--- src/rtl/fadd8_reg_pkg.sv ---
// Shared datapath constants and types for the 8-bit adder slice.
// The 16-bit adder and the ALU reuse these definitions.
package fadd8_reg_pkg;

    localparam int WIDTH = 8;

    typedef logic [WIDTH-1:0] word_t;

endpackage : fadd8_reg_pkg

--- src/rtl/fadd8_reg_full_adder.sv ---
// One-bit full-adder cell; the ripple adder chains these through ci/co.
module full_adder (
    input  logic a,
    input  logic b,
    input  logic ci,
    output logic s,
    output logic co
);

    assign s  = a ^ b ^ ci;
    assign co = (a & b) | (a & ci) | (b & ci);

endmodule : full_adder

--- src/rtl/fadd8_reg.sv ---
// Ripple-carry adder with registered sum and carry-out (one cycle of latency).
// Two instances chained through cout/cin form the 16-bit datapath adder.
module fadd8_reg #(
    parameter int WIDTH = fadd8_reg_pkg::WIDTH
) (
    input  logic             clk,
    input  logic             rst,
    input  logic [WIDTH-1:0] x,
    input  logic [WIDTH-1:0] y,
    input  logic             cin,
    input  logic             in_valid,
    output logic [WIDTH-1:0] s,
    output logic             cout,
    output logic             out_valid
);

    logic [WIDTH:0]   carry;
    logic [WIDTH-1:0] sum;

    assign carry[0] = cin;

    // Carry ripples from bit 0 upward; carry[WIDTH] is the 9th result bit.
    for (genvar i = 0; i < WIDTH; i++) begin : g_cell
        full_adder u_fa (
            .a  (x[i]),
            .b  (y[i]),
            .ci (carry[i]),
            .s  (sum[i]),
            .co (carry[i+1])
        );
    end

    // NOTE: non-blocking assignments so every flop samples pre-edge values.
    always_ff @(posedge clk or posedge rst) begin
        if (rst) begin
            s         <= '0;
            cout      <= 1'b0;
            out_valid <= 1'b0;
        end else begin
            out_valid <= in_valid;
            // Without a new capture the previous result stays visible.
            if (in_valid) begin
                s    <= sum;
                cout <= carry[WIDTH];
            end
        end
    end

endmodule : fadd8_reg

--- config.mk ---
export PLATFORM = ihp-sg13g2
export DESIGN_NAME = fadd8_reg
export DESIGN_NICKNAME = d
export VERILOG_FILES = /design/src/rtl/fadd8_reg_pkg.sv /design/src/rtl/fadd8_reg_full_adder.sv /design/src/rtl/fadd8_reg.sv
export SDC_FILE = /design/constraint.sdc
export NUM_CORES = 1
export LEC_CHECK = 0
export BUFFER_PORTS_ARGS = -buffer_cell sg13g2_buf_2
export CAP_MARGIN = 15
export CORE_AREA = 18 18 81 84
export CTS_BUF_LIST = sg13g2_buf_2
export CTS_CLUSTER_DIAMETER = 40
export DETAILED_ROUTE_END_ITERATION = 10
export DIE_AREA = 0 0 99 102
export MAX_ROUTING_LAYER = Metal4
export PLACE_DENSITY_LB_ADDON = 0.12
export RECOVER_POWER = 50
export SYNTH_ARGS = -nofsm -noshare
export SYNTH_HDL_FRONTEND = slang
export SYNTH_SLANG_ARGS = --single-unit
--- constraint.sdc ---
create_clock -name clk -period 1.4 [get_ports clk]
set_input_delay 0.07 -clock clk [delete_from_list [all_inputs] [get_ports clk]]
set_output_delay 0.07 -clock clk [all_outputs]
set_load 0.1 [all_outputs]
After elaboration in Yosys (flattened, before gate mapping)
Index checks and enable logic that the tools add are counted.
- register bits after elaboration: 10
- input port bits: 20
- output and inout bits: 10
- logic and storage cells: 59
- bitwise logic cells: 56
- operators by type and width (operator ; count):
    $and 1x1->1 ; 24
    $or 1x1->1 ; 16
    $xor 1x1->1 ; 16

Logic depth before layout (Yosys ltp)
Gate-level depths: netlist (run 1).
- word-level depth: 24
- mapped depth: 7
- mapped depth without buffers: 7

Cells and area by module
Synthesis (run 1) repeated with hierarchy kept, for this count alone.
- cell total of the unflattened synthesis: 61
- area total of the unflattened synthesis: 1124.9 um2
- modules (own cells, without submodules) (module ; times used ; cells each ; area each (um2) ; sequential area each (um2)):
    fadd8_reg ; 1 ; 21 ; 704.0 ; 489.9
    full_adder ; 8 ; 5 ; 52.6 ; 0.0

Worst setup path after synthesis (run 1)
No wires, ideal clock.
- kind: input-to-reg
- start: input port y[3]
- end: register s[6]
- library setup time: 0.126 ns
- arrival: 0.808 ns
- required time: 1.274 ns
- path slack: 0.466 ns
- stages: 7
- buffers on the path: 0
- path through: a22oi_1 -> nand2b_1 -> a21o_1 -> nand4_1 -> nand3_1 -> xnor2_1 -> mux2_1
- cells in the longest elaborated chain, start to end: 10
- elaborated cells on any way between the ends: 13
- those cells by class: bitwise (13)
- ends and longest elaborated chain (item ; RTL line ; source):
    start: declaration ; fadd8_reg.sv:9 ; input logic [WIDTH-1:0] y,
    $and 1x1->1 ; fadd8_reg_full_adder.sv:11 ; assign co = (a & b) | (a & ci) | (b & ci);
    $or 1x1->1 ; fadd8_reg_full_adder.sv:11 ;
    $or 1x1->1 (*) ; fadd8_reg_full_adder.sv:11 ;
    $and 1x1->1 ; fadd8_reg_full_adder.sv:11 ;
    $or 1x1->1 ; fadd8_reg_full_adder.sv:11 ;
    $or 1x1->1 (*) ; fadd8_reg_full_adder.sv:11 ;
    $and 1x1->1 ; fadd8_reg_full_adder.sv:11 ;
    $or 1x1->1 ; fadd8_reg_full_adder.sv:11 ;
    $or 1x1->1 (*) ; fadd8_reg_full_adder.sv:11 ;
    $xor 1x1->1 (*) ; fadd8_reg_full_adder.sv:10 ; assign s = a ^ b ^ ci;
    end signal: assignment ; fadd8_reg.sv:43 ; s <= sum;
    end: declaration ; fadd8_reg.sv:12 ; output logic [WIDTH-1:0] s,
Mark *: on every way between the ends. The rest lies on a longest branch, timed or not.
A chain may end at the register's enable or synchronous reset.

Worst setup path in the final report (run 1)
- start: input port y[0]
- end: register s[6]
- cells in the longest elaborated chain, start to end: 19
- elaborated cells on any way between the ends: 25
- those cells by class: bitwise (25)
- ends and longest elaborated chain (item ; RTL line):
    $and 1x1->1 ; fadd8_reg_full_adder.sv:11
    $or 1x1->1 ; fadd8_reg_full_adder.sv:11
    $or 1x1->1 (*) ; fadd8_reg_full_adder.sv:11
    $and 1x1->1 ; fadd8_reg_full_adder.sv:11
    $or 1x1->1 ; fadd8_reg_full_adder.sv:11
    $or 1x1->1 (*) ; fadd8_reg_full_adder.sv:11
    $and 1x1->1 ; fadd8_reg_full_adder.sv:11
    $or 1x1->1 ; fadd8_reg_full_adder.sv:11
    [... 3 more ...] ; -
    $or 1x1->1 (*) ; fadd8_reg_full_adder.sv:11
    $and 1x1->1 ; fadd8_reg_full_adder.sv:11
    $or 1x1->1 ; fadd8_reg_full_adder.sv:11
    $or 1x1->1 (*) ; fadd8_reg_full_adder.sv:11
    $and 1x1->1 ; fadd8_reg_full_adder.sv:11
    $or 1x1->1 ; fadd8_reg_full_adder.sv:11
    $or 1x1->1 (*) ; fadd8_reg_full_adder.sv:11
    $xor 1x1->1 (*) ; fadd8_reg_full_adder.sv:10
Marked as above.

==> run_results.csv, run 1 <==
group,metric,value,unit
worst_setup_path,reg2reg_depth,3,
place,postPlaceCellArea,1550,um^2
power_and_ir_drop,ir_worst_vdd,0.001809,V
worst_setup_path,max_stage_delay,170,ps
worst_setup_path,crit_slowest_cell,"nor3_1",
timing,slew_violations,0,
logic_synthesis,yosysUniqueCellTypes,20,
global_routing,grtUsageTotal,0.04651,
route,wl_metal4,6,um
floorplan,die_width,99,um
final_layout,finalNetCount,140,
worst_setup_path,path_max_fanout,5,
route,first_pass_iters,4,
clocking,cts_hold_buf,0,
logic_synthesis,syn_nets,104,
place,port_buffers,29,
route,wl_per_cell,20.76,um
place,dpl.hpwl,2134,um
final_layout,antennaDiodeCount,0,
clocking,tritoncts,"built",
timing,worstMarginPinSlew,419.3,ps
timing,max_freq,1046,MHz
route,wl,2450,um
worst_hold_path,hold_path_end,"out_valid$_DFF_PP0_",
global_routing,grt_pass1_vias,661,
worst_hold_path,hold_class,"in2reg",
floorplan,start_util,0.3172,
floorplan,tapCellCount,0,
floorplan,die_h,102,um
clocking,cts_setup_buffers,0,
job,maxCapViolCount,0,
worst_setup_path,reg2reg_to,"s[7]$_DFFE_PP0P_",
worst_setup_path,crit_type,"in2reg",
clocking,cts_buffers,3,
timing,drv_fanout,0,
route,dr_wl_metal3,1122,um
route,drtIter0Drc,13,
worst_setup_path,path_cells,"buf_1, a21oi_1, nor3_1, a21o_1, nand4_1, nand3_1, xnor2_1, mux2_1",
route,vias,622,
global_routing,antenna_found_initial,0,
clocking,cts_resized,0,
final_layout,fin_area,1569,um^2
route,drc,0,
timing,setup_viol,0,
floorplan,ios,30,
clocking,clock_path_buffers,2,
power_and_ir_drop,powerDensity,596.1,nW/um^2
power_and_ir_drop,power_leakage,155.2,nW
status,outcome,"finished clean",
route,drtAntennaViolNets,0,
logic_synthesis,syn_inst,84,
clocking,cts.sinks,10,
global_routing,grt_max_degree,8,
timing,maxSlewHeadroom,0.8328,
worst_hold_path,hold_start,"in_valid",
logic_synthesis,ys_ff_latch,10,
timing,finClkSkew,0,ps
timing,hold_viol_final,0,
timing,grt_setup_unrepaired,"no",
clocking,htreeDepth,1,
worst_setup_path,r2r_slack,800,ps
worst_setup_path,endpoint_kind,"register",
global_routing,grt_pass1_wl,3830,um
clocking,cts-root-buf,"buf_2",
logic_synthesis,ys_warn_count,1,
route,vias_per_cell,5.271,
floorplan,num_rows,17,
clocking,insertion_delay,150,ps
final_layout,area_delta_synth_final,23.40,%
logic_synthesis,ys_seq_area_frac,0.3852,
timing,holdWs,74.31,ps
timing,setup_tns,0,ps
clocking,path_clk_slew,50,ps
worst_setup_path,startpoint_type,"input pin",
logic_synthesis,netlist_area,1272,um^2
floorplan,dieArea,10100,um^2
final_layout,drive_above_1_share,0.2373,
place,place.gp.congestion,0.6118,
worst_setup_path,arrival,1000,ps
worst_hold_path,hold_depth,1,
worst_setup_path,r2r_start,"s[7]$_DFFE_PP0P_",
route,wl_metal2,1322,um
timing,finalCriticalPeriod,955.9,ps
timing,finalCritPeriodShare,0.6828,
worst_setup_path,worstPathRequired,1440,ps
logic_synthesis,syn_avg_cell_area,15.14,um^2
floorplan,core_area,4010,um^2
global_routing,overflow,0,
==> logic make-up (layout without fill, tap and decap cells) <==
| family | after synthesis | count (layout) | share of synthesized area |
|---|---|---|---|
| simple gates | 35 | 35 | 0.2382 |
| compound gates | 15 | 15 | 0.1141 |
| xor+xnor | 15 | 15 | 0.1712 |
| flops | 10 | 10 | 0.3852 |
| mux | 5 | 5 | 0.07133 |
| buf+inv | 4 | 38 | 0.01997 |
==> cells in the final DEF (no fill, tap or decap) <==
| cell type | synthesis | routed |
|---|---|---|
| a21o_1 | 2 | 2 |
| a21oi_1 | 8 | 8 |
| a22oi_1 | 1 | 1 |
| and2_1 | 1 | 1 |
| and4_1 | 1 | 1 |
| buf_1 | 2 | 8 |
| buf_2 | 0 | 28 |
| dfrbpq_1 | 10 | 10 |
| inv_1 | 2 | 2 |
| mux2_1 | 5 | 5 |
| nand2_1 | 6 | 6 |
| nand2b_1 | 4 | 4 |
| nand3_1 | 1 | 1 |
| nand4_1 | 5 | 5 |
| nor2_1 | 10 | 10 |
| nor2b_1 | 2 | 2 |
| nor3_1 | 3 | 3 |
| o21ai_1 | 4 | 4 |
| or2_1 | 2 | 2 |
| xnor2_1 | 11 | 11 |
| xor2_1 | 4 | 4 |
==> stage by stage <==
| stage | util | setup WS (ps) | power, W | std cells |
|---|---|---|---|---|
| final | 0.3914 | 444.1 | 0.0009356 | 118 |
| after CTS | 0.3932 | 465.1 | 0.0009488 | 118 |
| after floorplan | - | 466.3 | 0.0007580 | 84 |
| after detailed placement | 0.3864 | 301.5 | 0.0008539 | 115 |
| after global routing | 0.3914 | 327.0 | 0.0009814 | 118 |
| after global placement | 0.3864 | 318.3 | 0.0008516 | 115 |
==> report_power, final <==
group | total, W | switching [W] | internal (W)
registers | 0.000465 | 0.0000173 | 0.000448
logic | 0.000375 | 0.000272 | 0.000103
clock network | 0.0000948 | 0.0000521 | 0.0000425
total | 0.000936 | 0.000342 | 0.000594
==> layer usage <==
metal | part of all wire | track usage
Metal4 | 0.0024 | 0
Metal2 | 0.54 | 0.07898
Metal5 | 0 | -
Metal3 | 0.46 | 0.05760
==> Yosys cell counts <==
cell type,n,share of area
nor2b_1,2,0.014
a21oi_1,8,0.057
nand3_1,1,0.0071
nor2_1,10,0.057
mux2_1,5,0.071
a22oi_1,1,0.0085
xor2_1,4,0.046
dfrbpq_1,10,0.39
and4_1,1,0.011
buf_1,2,0.011
or2_1,2,0.014
a21o_1,2,0.020
nor3_1,3,0.021
nand2_1,6,0.034
o21ai_1,4,0.029
nand2b_1,4,0.029
and2_1,1,0.0071
xnor2_1,11,0.13
nand4_1,5,0.043
inv_1,2,0.0086
==> state kept, by name, summed over array words and instances (netlist names) <==
signal,count
s,8
cout,1
out_valid,1
==> critical path, delay by kind of cell <==
family / cells / cell delay [ps]
compound gates: 2 / 230
xor+xnor: 1 / 120
buf+inv: 1 / 80
mux: 1 / 100
simple gates: 3 / 400
==> worst max-delay path by stage <==
stage / slack (ps) / cells past startpoint / from / endpoint
floorplan: 470 / 7 / y[3] / s[6]$_DFFE_PP0P_
global placement: 320 / 8 / y[3] / s[6]$_DFFE_PP0P_
detailed placement: 300 / 8 / y[3] / s[6]$_DFFE_PP0P_
CTS: 470 / 8 / y[0] / cout$_DFFE_PP0P_
global route: 330 / 8 / y[0] / s[6]$_DFFE_PP0P_
finish: 440 / 8 / y[0] / s[6]$_DFFE_PP0P_
==> layout make-up <==
class	instances	area (um^2)
fill	278	2440
multi-input combinational	70	756.6
sequential	10	489.9
timing repair buffer	33	284.9
clock buffer	3	27.22
inverter	2	10.89
No activity file was read; power rests on OpenSTA's default activity.
==> run 2: changes to the inputs <==
==> constraint.sdc (replaced) <==
create_clock -name clk -period 1 [get_ports clk]
set_input_delay 0.05 -clock clk [delete_from_list [all_inputs] [get_ports clk]]
set_output_delay 0.05 -clock clk [all_outputs]
set_load 0.1 [all_outputs]
==> run_results.csv, run 2 (synthesis gave the netlist of run 1 again) <==
group,metric,value,unit
floorplan,dieArea,10100,um^2
clocking,cts-root-buf,"buf_2",
final_layout,fin_area,1655,um^2
power_and_ir_drop,pwr-share-clk,0.106,
global_routing,grt_pass1_wl,4305,um
power_and_ir_drop,seqPwrFrac,0.490,
final_layout,reg.largest.list,"s x8, cout x1, out_valid x1",
timing,max_freq,1138,MHz
route,wl_per_cell,20.37,um
global_routing,overflow,0,
floorplan,die_h,102,um
clocking,cts.sinks,10,
timing,grt_setup_unrepaired,"no",
floorplan,start_util,0.3172,
timing,setup_tns,0,ps
clocking,tritoncts,"built",
route,vias,667,
global_routing,grt_pass1_vias,742,
timing,finalCritPeriodShare,0.8785,
power_and_ir_drop,combPwrFrac,0.404,
timing,slew_violations,0,
clocking,path_clk_slew,60,ps
final_layout,final_cell_mix,"31 x buf_2, 15 x buf_1, 11 x xnor2_1, 10 x nor2_1, 10 x dfrbpq_1",
timing,hold_viol_final,0,
worst_setup_path,startpoint_type,"input pin",
final_layout,largest_register_ffs,8,
worst_setup_path,crit_slowest_cell,"nand3_1",
status,outcome,"finished clean",
timing,worst_slack,121.5,ps
timing,finClkSkew,0,ps
timing,maxSlewHeadroom,0.8323,
timing,drv_fanout,0,
timing,finalCriticalPeriod,878.5,ps
route,wl_metal2,1425,um
route,drc,0,
timing,setup_viol,0,
power_and_ir_drop,p_sw,0.0004887,W
floorplan,core_area,4010,um^2
final_layout,fin_util,0.4127,
worst_setup_path,path_cells,"buf_2, a21oi_1, nor3_2, a21o_1, nand4_1, nand3_1, xnor2_1, mux2_1",
route,first_pass_iters,3,
final_layout,area_delta_synth_final,30.10,%
power_and_ir_drop,sw_frac_of_total,0.3676,
final_layout,max_flop_register,"s",
route,drtAntennaViolNets,0,
place,postPlaceCellArea,1624,um^2
global_routing,grt_max_degree,9,
place,dpl.hpwl,2229,um
route,vias_per_cell,5.211,
clocking,cts_setup_buffers,0,
timing,worstMarginPinSlew,420.5,ps
floorplan,die_width,99,um
place,place.gp.congestion,0.6107,
final_layout,final_common_cell,"buf_2",
worst_setup_path,arrival,930,ps
route,drtIter0Drc,25,
floorplan,tapCellCount,0,
job,maxCapViolCount,0,
power_and_ir_drop,ir_worst_vdd,0.004847,V
clocking,clock_path_buffers,2,
route,wl_metal4,3,um
worst_hold_path,hold_class,"in2reg",
floorplan,num_rows,17,
worst_setup_path,max_stage_delay,190,ps
final_layout,antennaDiodeCount,0,
global_routing,antenna_found_initial,0,
clocking,htreeDepth,1,
clocking,insertion_delay,160,ps
power_and_ir_drop,power.internal,0.0008405,W
clocking,cts_buffers,3,
worst_setup_path,worstPathRequired,1050,ps
worst_setup_path,endpoint_kind,"register",
power_and_ir_drop,powerDensity,803.4,nW/um^2
worst_setup_path,path_max_fanout,5,
global_routing,grtUsageTotal,0.05313,
final_layout,drive_above_1_share,0.2500,
route,dr_wl_metal3,1177,um
floorplan,ios,30,
route,wl,2607,um
final_layout,finalNetCount,150,
worst_setup_path,crit_type,"in2reg",
place,post-place-ws,-67.86,ps
power_and_ir_drop,power_leakage,152.7,nW
place,port_buffers,29,
run 2: cell types whose count changed in the layout (fill, tap and decap cells not counted), sizes merged:
cell / previous run / this run
buf: 36 / 46
run 2: power by group through the flow:
stage	Clock, W	Combinational (W)	Sequential, W
floorplan	0	0.000137	0.000924
global placement	0	0.000540	0.000659
detailed placement	0	0.000544	0.000659
CTS	0.000152	0.000543	0.000652
global route	0.000170	0.000573	0.000657
finish	0.000141	0.000537	0.000651
run 2: path summary, 6_finish.rpt:
kind                             startpoint                  end  slack [ps]  cells after the start
hold / removal                     in_valid  out_valid$_DFF_PP0_          50                      1
hold reg to reg            s[3]$_DFFE_PP0P_     s[3]$_DFFE_PP0P_         310                      2
setup reg to reg           s[7]$_DFFE_PP0P_     s[7]$_DFFE_PP0P_         370                      3
min in group asynchronous               rst     s[6]$_DFFE_PP0P_         230                      2
setup / recovery                       y[0]     s[6]$_DFFE_PP0P_         120                      8
max in group asynchronous               rst     s[2]$_DFFE_PP0P_         580                      3
run 2: area by class of cell:
| type | instances | area [um^2] |
|---|---|---|
| clock buffers | 3 | 27.22 |
| fillers | 269 | 2355 |
| inverters | 2 | 10.89 |
| multi-input cells | 70 | 763.9 |
| flip-flops and latches | 10 | 489.9 |
| repair buffers | 43 | 362.9 |
run 2: through the flow:
step	power [W]	hold WS [ps]	cells
after floorplan	0.001061	82.23	84
after global placement	0.001198	184.1	125
after detailed placement	0.001202	189.0	125
after CTS	0.001348	11.83	128
after global routing	0.001400	49.30	128
final	0.001329	54.66	128
run 2: timing repair:
action / 4_1_cts / 5_1_grt
hold buffers: 0 / 0
resized for setup: 0 / 1
setup endpoints to repair: 0 / 2
run 2: per-layer routing:
layer,global-route usage,part of all wire,vias up
Metal5,-,0,-
Metal4,0,0.0012,0
Metal3,0.06392,0.45,2
Metal2,0.09262,0.55,280
Metal1,-,-,385
run 2: critical path: cells and delay by family:
kind / cells / cell delay, ps
AO/OA/AOI/OAI: 2 / 240
XOR/XNOR: 1 / 150
buffers and inverters: 1 / 60
multiplexers: 1 / 120
AND/OR/NAND/NOR: 3 / 310
==> run 3: changes to the inputs <==
--- a/config.mk
+++ b/config.mk
@@ -7,9 +7,12 @@
 export LEC_CHECK = 0
 export BUFFER_PORTS_ARGS = -buffer_cell sg13g2_buf_2
 export CAP_MARGIN = 15
+export CELL_PAD_IN_SITES_DETAIL_PLACEMENT = 1
+export CELL_PAD_IN_SITES_GLOBAL_PLACEMENT = 1
 export CORE_AREA = 18 18 81 84
 export CTS_BUF_LIST = sg13g2_buf_2
 export CTS_CLUSTER_DIAMETER = 40
+export CTS_CLUSTER_SIZE = 8
 export DETAILED_ROUTE_END_ITERATION = 10
 export DIE_AREA = 0 0 99 102
 export MAX_ROUTING_LAYER = Metal4
==> run_results.csv, run 3 (synthesis gave the netlist of run 1 again) <==
group,metric,value,unit
timing,max_freq,1072,MHz
timing,slew_violations,0,
worst_setup_path,path_max_fanout,8,
route,vias,703,
worst_setup_path,arrival,980,ps
worst_setup_path,endpoint_kind,"register",
timing,finClkSkew,0,ps
global_routing,antenna_found_initial,0,
job,maxCapViolCount,0,
floorplan,die_width,99,um
final_layout,reg.largest.list,"s x8, cout x1, out_valid x1",
worst_setup_path,crit_slowest_cell,"dlygate4sd3_1",
clocking,insertion_delay,160,ps
floorplan,num_rows,17,
timing,finalCriticalPeriod,932.4,ps
timing,hold_viol_final,0,
worst_setup_path,path_cells,"dlygate4sd3_1, buf_1, buf_4, nand2b_1, or2_1, a21o_1, nand4_1",
final_layout,drive_above_1_share,0.2231,
power_and_ir_drop,powerDensity,792.6,nW/um^2
route,wl_per_cell,21.59,um
route,wl,2807,um
place,port_buffers,29,
clocking,cts.sinks,10,
floorplan,die_h,102,um
worst_setup_path,worstPathRequired,1050,ps
final_layout,final_common_cell,"buf_2",
power_and_ir_drop,ir_worst_vdd,0.001888,V
place,postPlaceCellArea,1637,um^2
global_routing,grtUsageTotal,0.05515,
timing,finalCritPeriodShare,0.9324,
clocking,path_clk_slew,60,ps
route,drc,0,
global_routing,grt_pass1_vias,773,
clocking,cts_buffers,3,
final_layout,max_flop_register,"s",
worst_setup_path,startpoint_type,"input pin",
final_layout,final_cell_mix,"27 x buf_2, 19 x buf_1, 11 x xnor2_1, 10 x nor2_1, 10 x dfrbpq_1",
final_layout,fin_area,1678,um^2
place,dpl.hpwl,2393,um
timing,maxSlewHeadroom,0.8294,
floorplan,core_area,4010,um^2
place,post-place-ws,-99.26,ps
route,drtAntennaViolNets,0,
final_layout,antennaDiodeCount,0,
global_routing,grt_pass1_wl,4413,um
global_routing,overflow,0,
status,outcome,"finished clean",
worst_setup_path,crit_buf_inv,3,
place,place.gp.congestion,0.6045,
floorplan,start_util,0.3172,
timing,worstMarginPinSlew,427.9,ps
route,vias_per_cell,5.408,
final_layout,largest_register_ffs,8,
timing,grt_setup_unrepaired,"no",
clocking,cts-root-buf,"buf_2",
final_layout,finalNetCount,152,
floorplan,ios,30,
global_routing,grt_max_degree,9,
route,drtIter0Drc,23,
route,first_pass_iters,2,
floorplan,dieArea,10100,um^2
worst_setup_path,max_stage_delay,340,ps
timing,setup_viol,0,
power_and_ir_drop,power_leakage,140.5,nW
clocking,tritoncts,"built",
clocking,htreeDepth,1,
timing,drv_fanout,0,
clocking,clock_path_buffers,2,
final_layout,area_delta_synth_final,31.95,%
floorplan,tapCellCount,0,
worst_hold_path,hold_class,"in2reg",
worst_setup_path,crit_type,"in2reg",
timing,worst_slack,67.58,ps
worst_setup_path,critPathTopFamily,"buffers and inverters",
==> run 3: cell types whose count changed in the layout (fill, tap and decap cells not counted), sizes merged <==
| cell | before | now |
|---|---|---|
| buf | 46 | 47 |
| dlygate4sd3 | 0 | 1 |
==> run 3: area by class of cell <==
| class | instances | area (um^2) |
|---|---|---|
| sequential | 10 | 489.9 |
| fill | 308 | 2332 |
| inverter | 2 | 10.89 |
| clock buffer | 3 | 27.22 |
| multi-input combinational | 70 | 763.9 |
| timing repair buffer | 45 | 386.5 |
==> run 3: metrics by stage <==
| stage | hold slack, ps | TNS [ps] | util | cells | total power, W |
|---|---|---|---|---|---|
| 3_5_place_dp | 172.6 | -246.3 | 0.4081 | 126 | 0.001209 |
| 3_3_place_gp | 172.2 | -137.7 | 0.4081 | 126 | 0.001202 |
| 5_1_grt | 118.9 | 0 | 0.4186 | 130 | 0.001393 |
| 2_1_floorplan | 82.23 | 0 | - | 84 | 0.001061 |
| 4_1_cts | 130.4 | 0 | 0.4190 | 130 | 0.001353 |
| 6_report | 135.4 | 0 | 0.4186 | 130 | 0.001330 |
==> run 3: worst paths after layout <==
path                       cells past startpoint                to              from  slack (ps)
max                                            7  s[7]$_DFFE_PP0P_          in_valid          70
min                                            3  cout$_DFFE_PP0P_              y[7]         140
max reg2reg                                    3  s[7]$_DFFE_PP0P_  s[7]$_DFFE_PP0P_         400
min reg2reg                                    2  s[3]$_DFFE_PP0P_  s[3]$_DFFE_PP0P_         320
max in group asynchronous                      3  cout$_DFFE_PP0P_               rst         580
min in group asynchronous                      2  s[5]$_DFFE_PP0P_               rst         230
==> run 3: what timing repair did <==
| action | in CTS | in global routing |
|---|---|---|
| gates resized for setup | 0 | 1 |
| setup endpoints to repair | 0 | 1 |
| setup buffers | 0 | 0 |
| hold buffers | 1 | 0 |
| endpoints found under the hold margin | 1 | 0 |
==> run 3: routing by layer <==
layer	GRT usage	wire [um]	vias up
Metal3	0.06503	1218	0
Metal4	0	0	0
Metal2	0.09779	1588	316
Metal5	-	0	-
Metal1	-	-	387
==> run 3: worst min-delay path, cell delays in order <==
cell	delay, ps
buf_2	70
o21ai_1	90
o21ai_1	60
==> run 3: report_power, final <==
group          internal (W)  switching, W
clock             0.0000597     0.0000830
combinational      0.000150      0.000387
sequential         0.000627     0.0000237
total              0.000836      0.000494
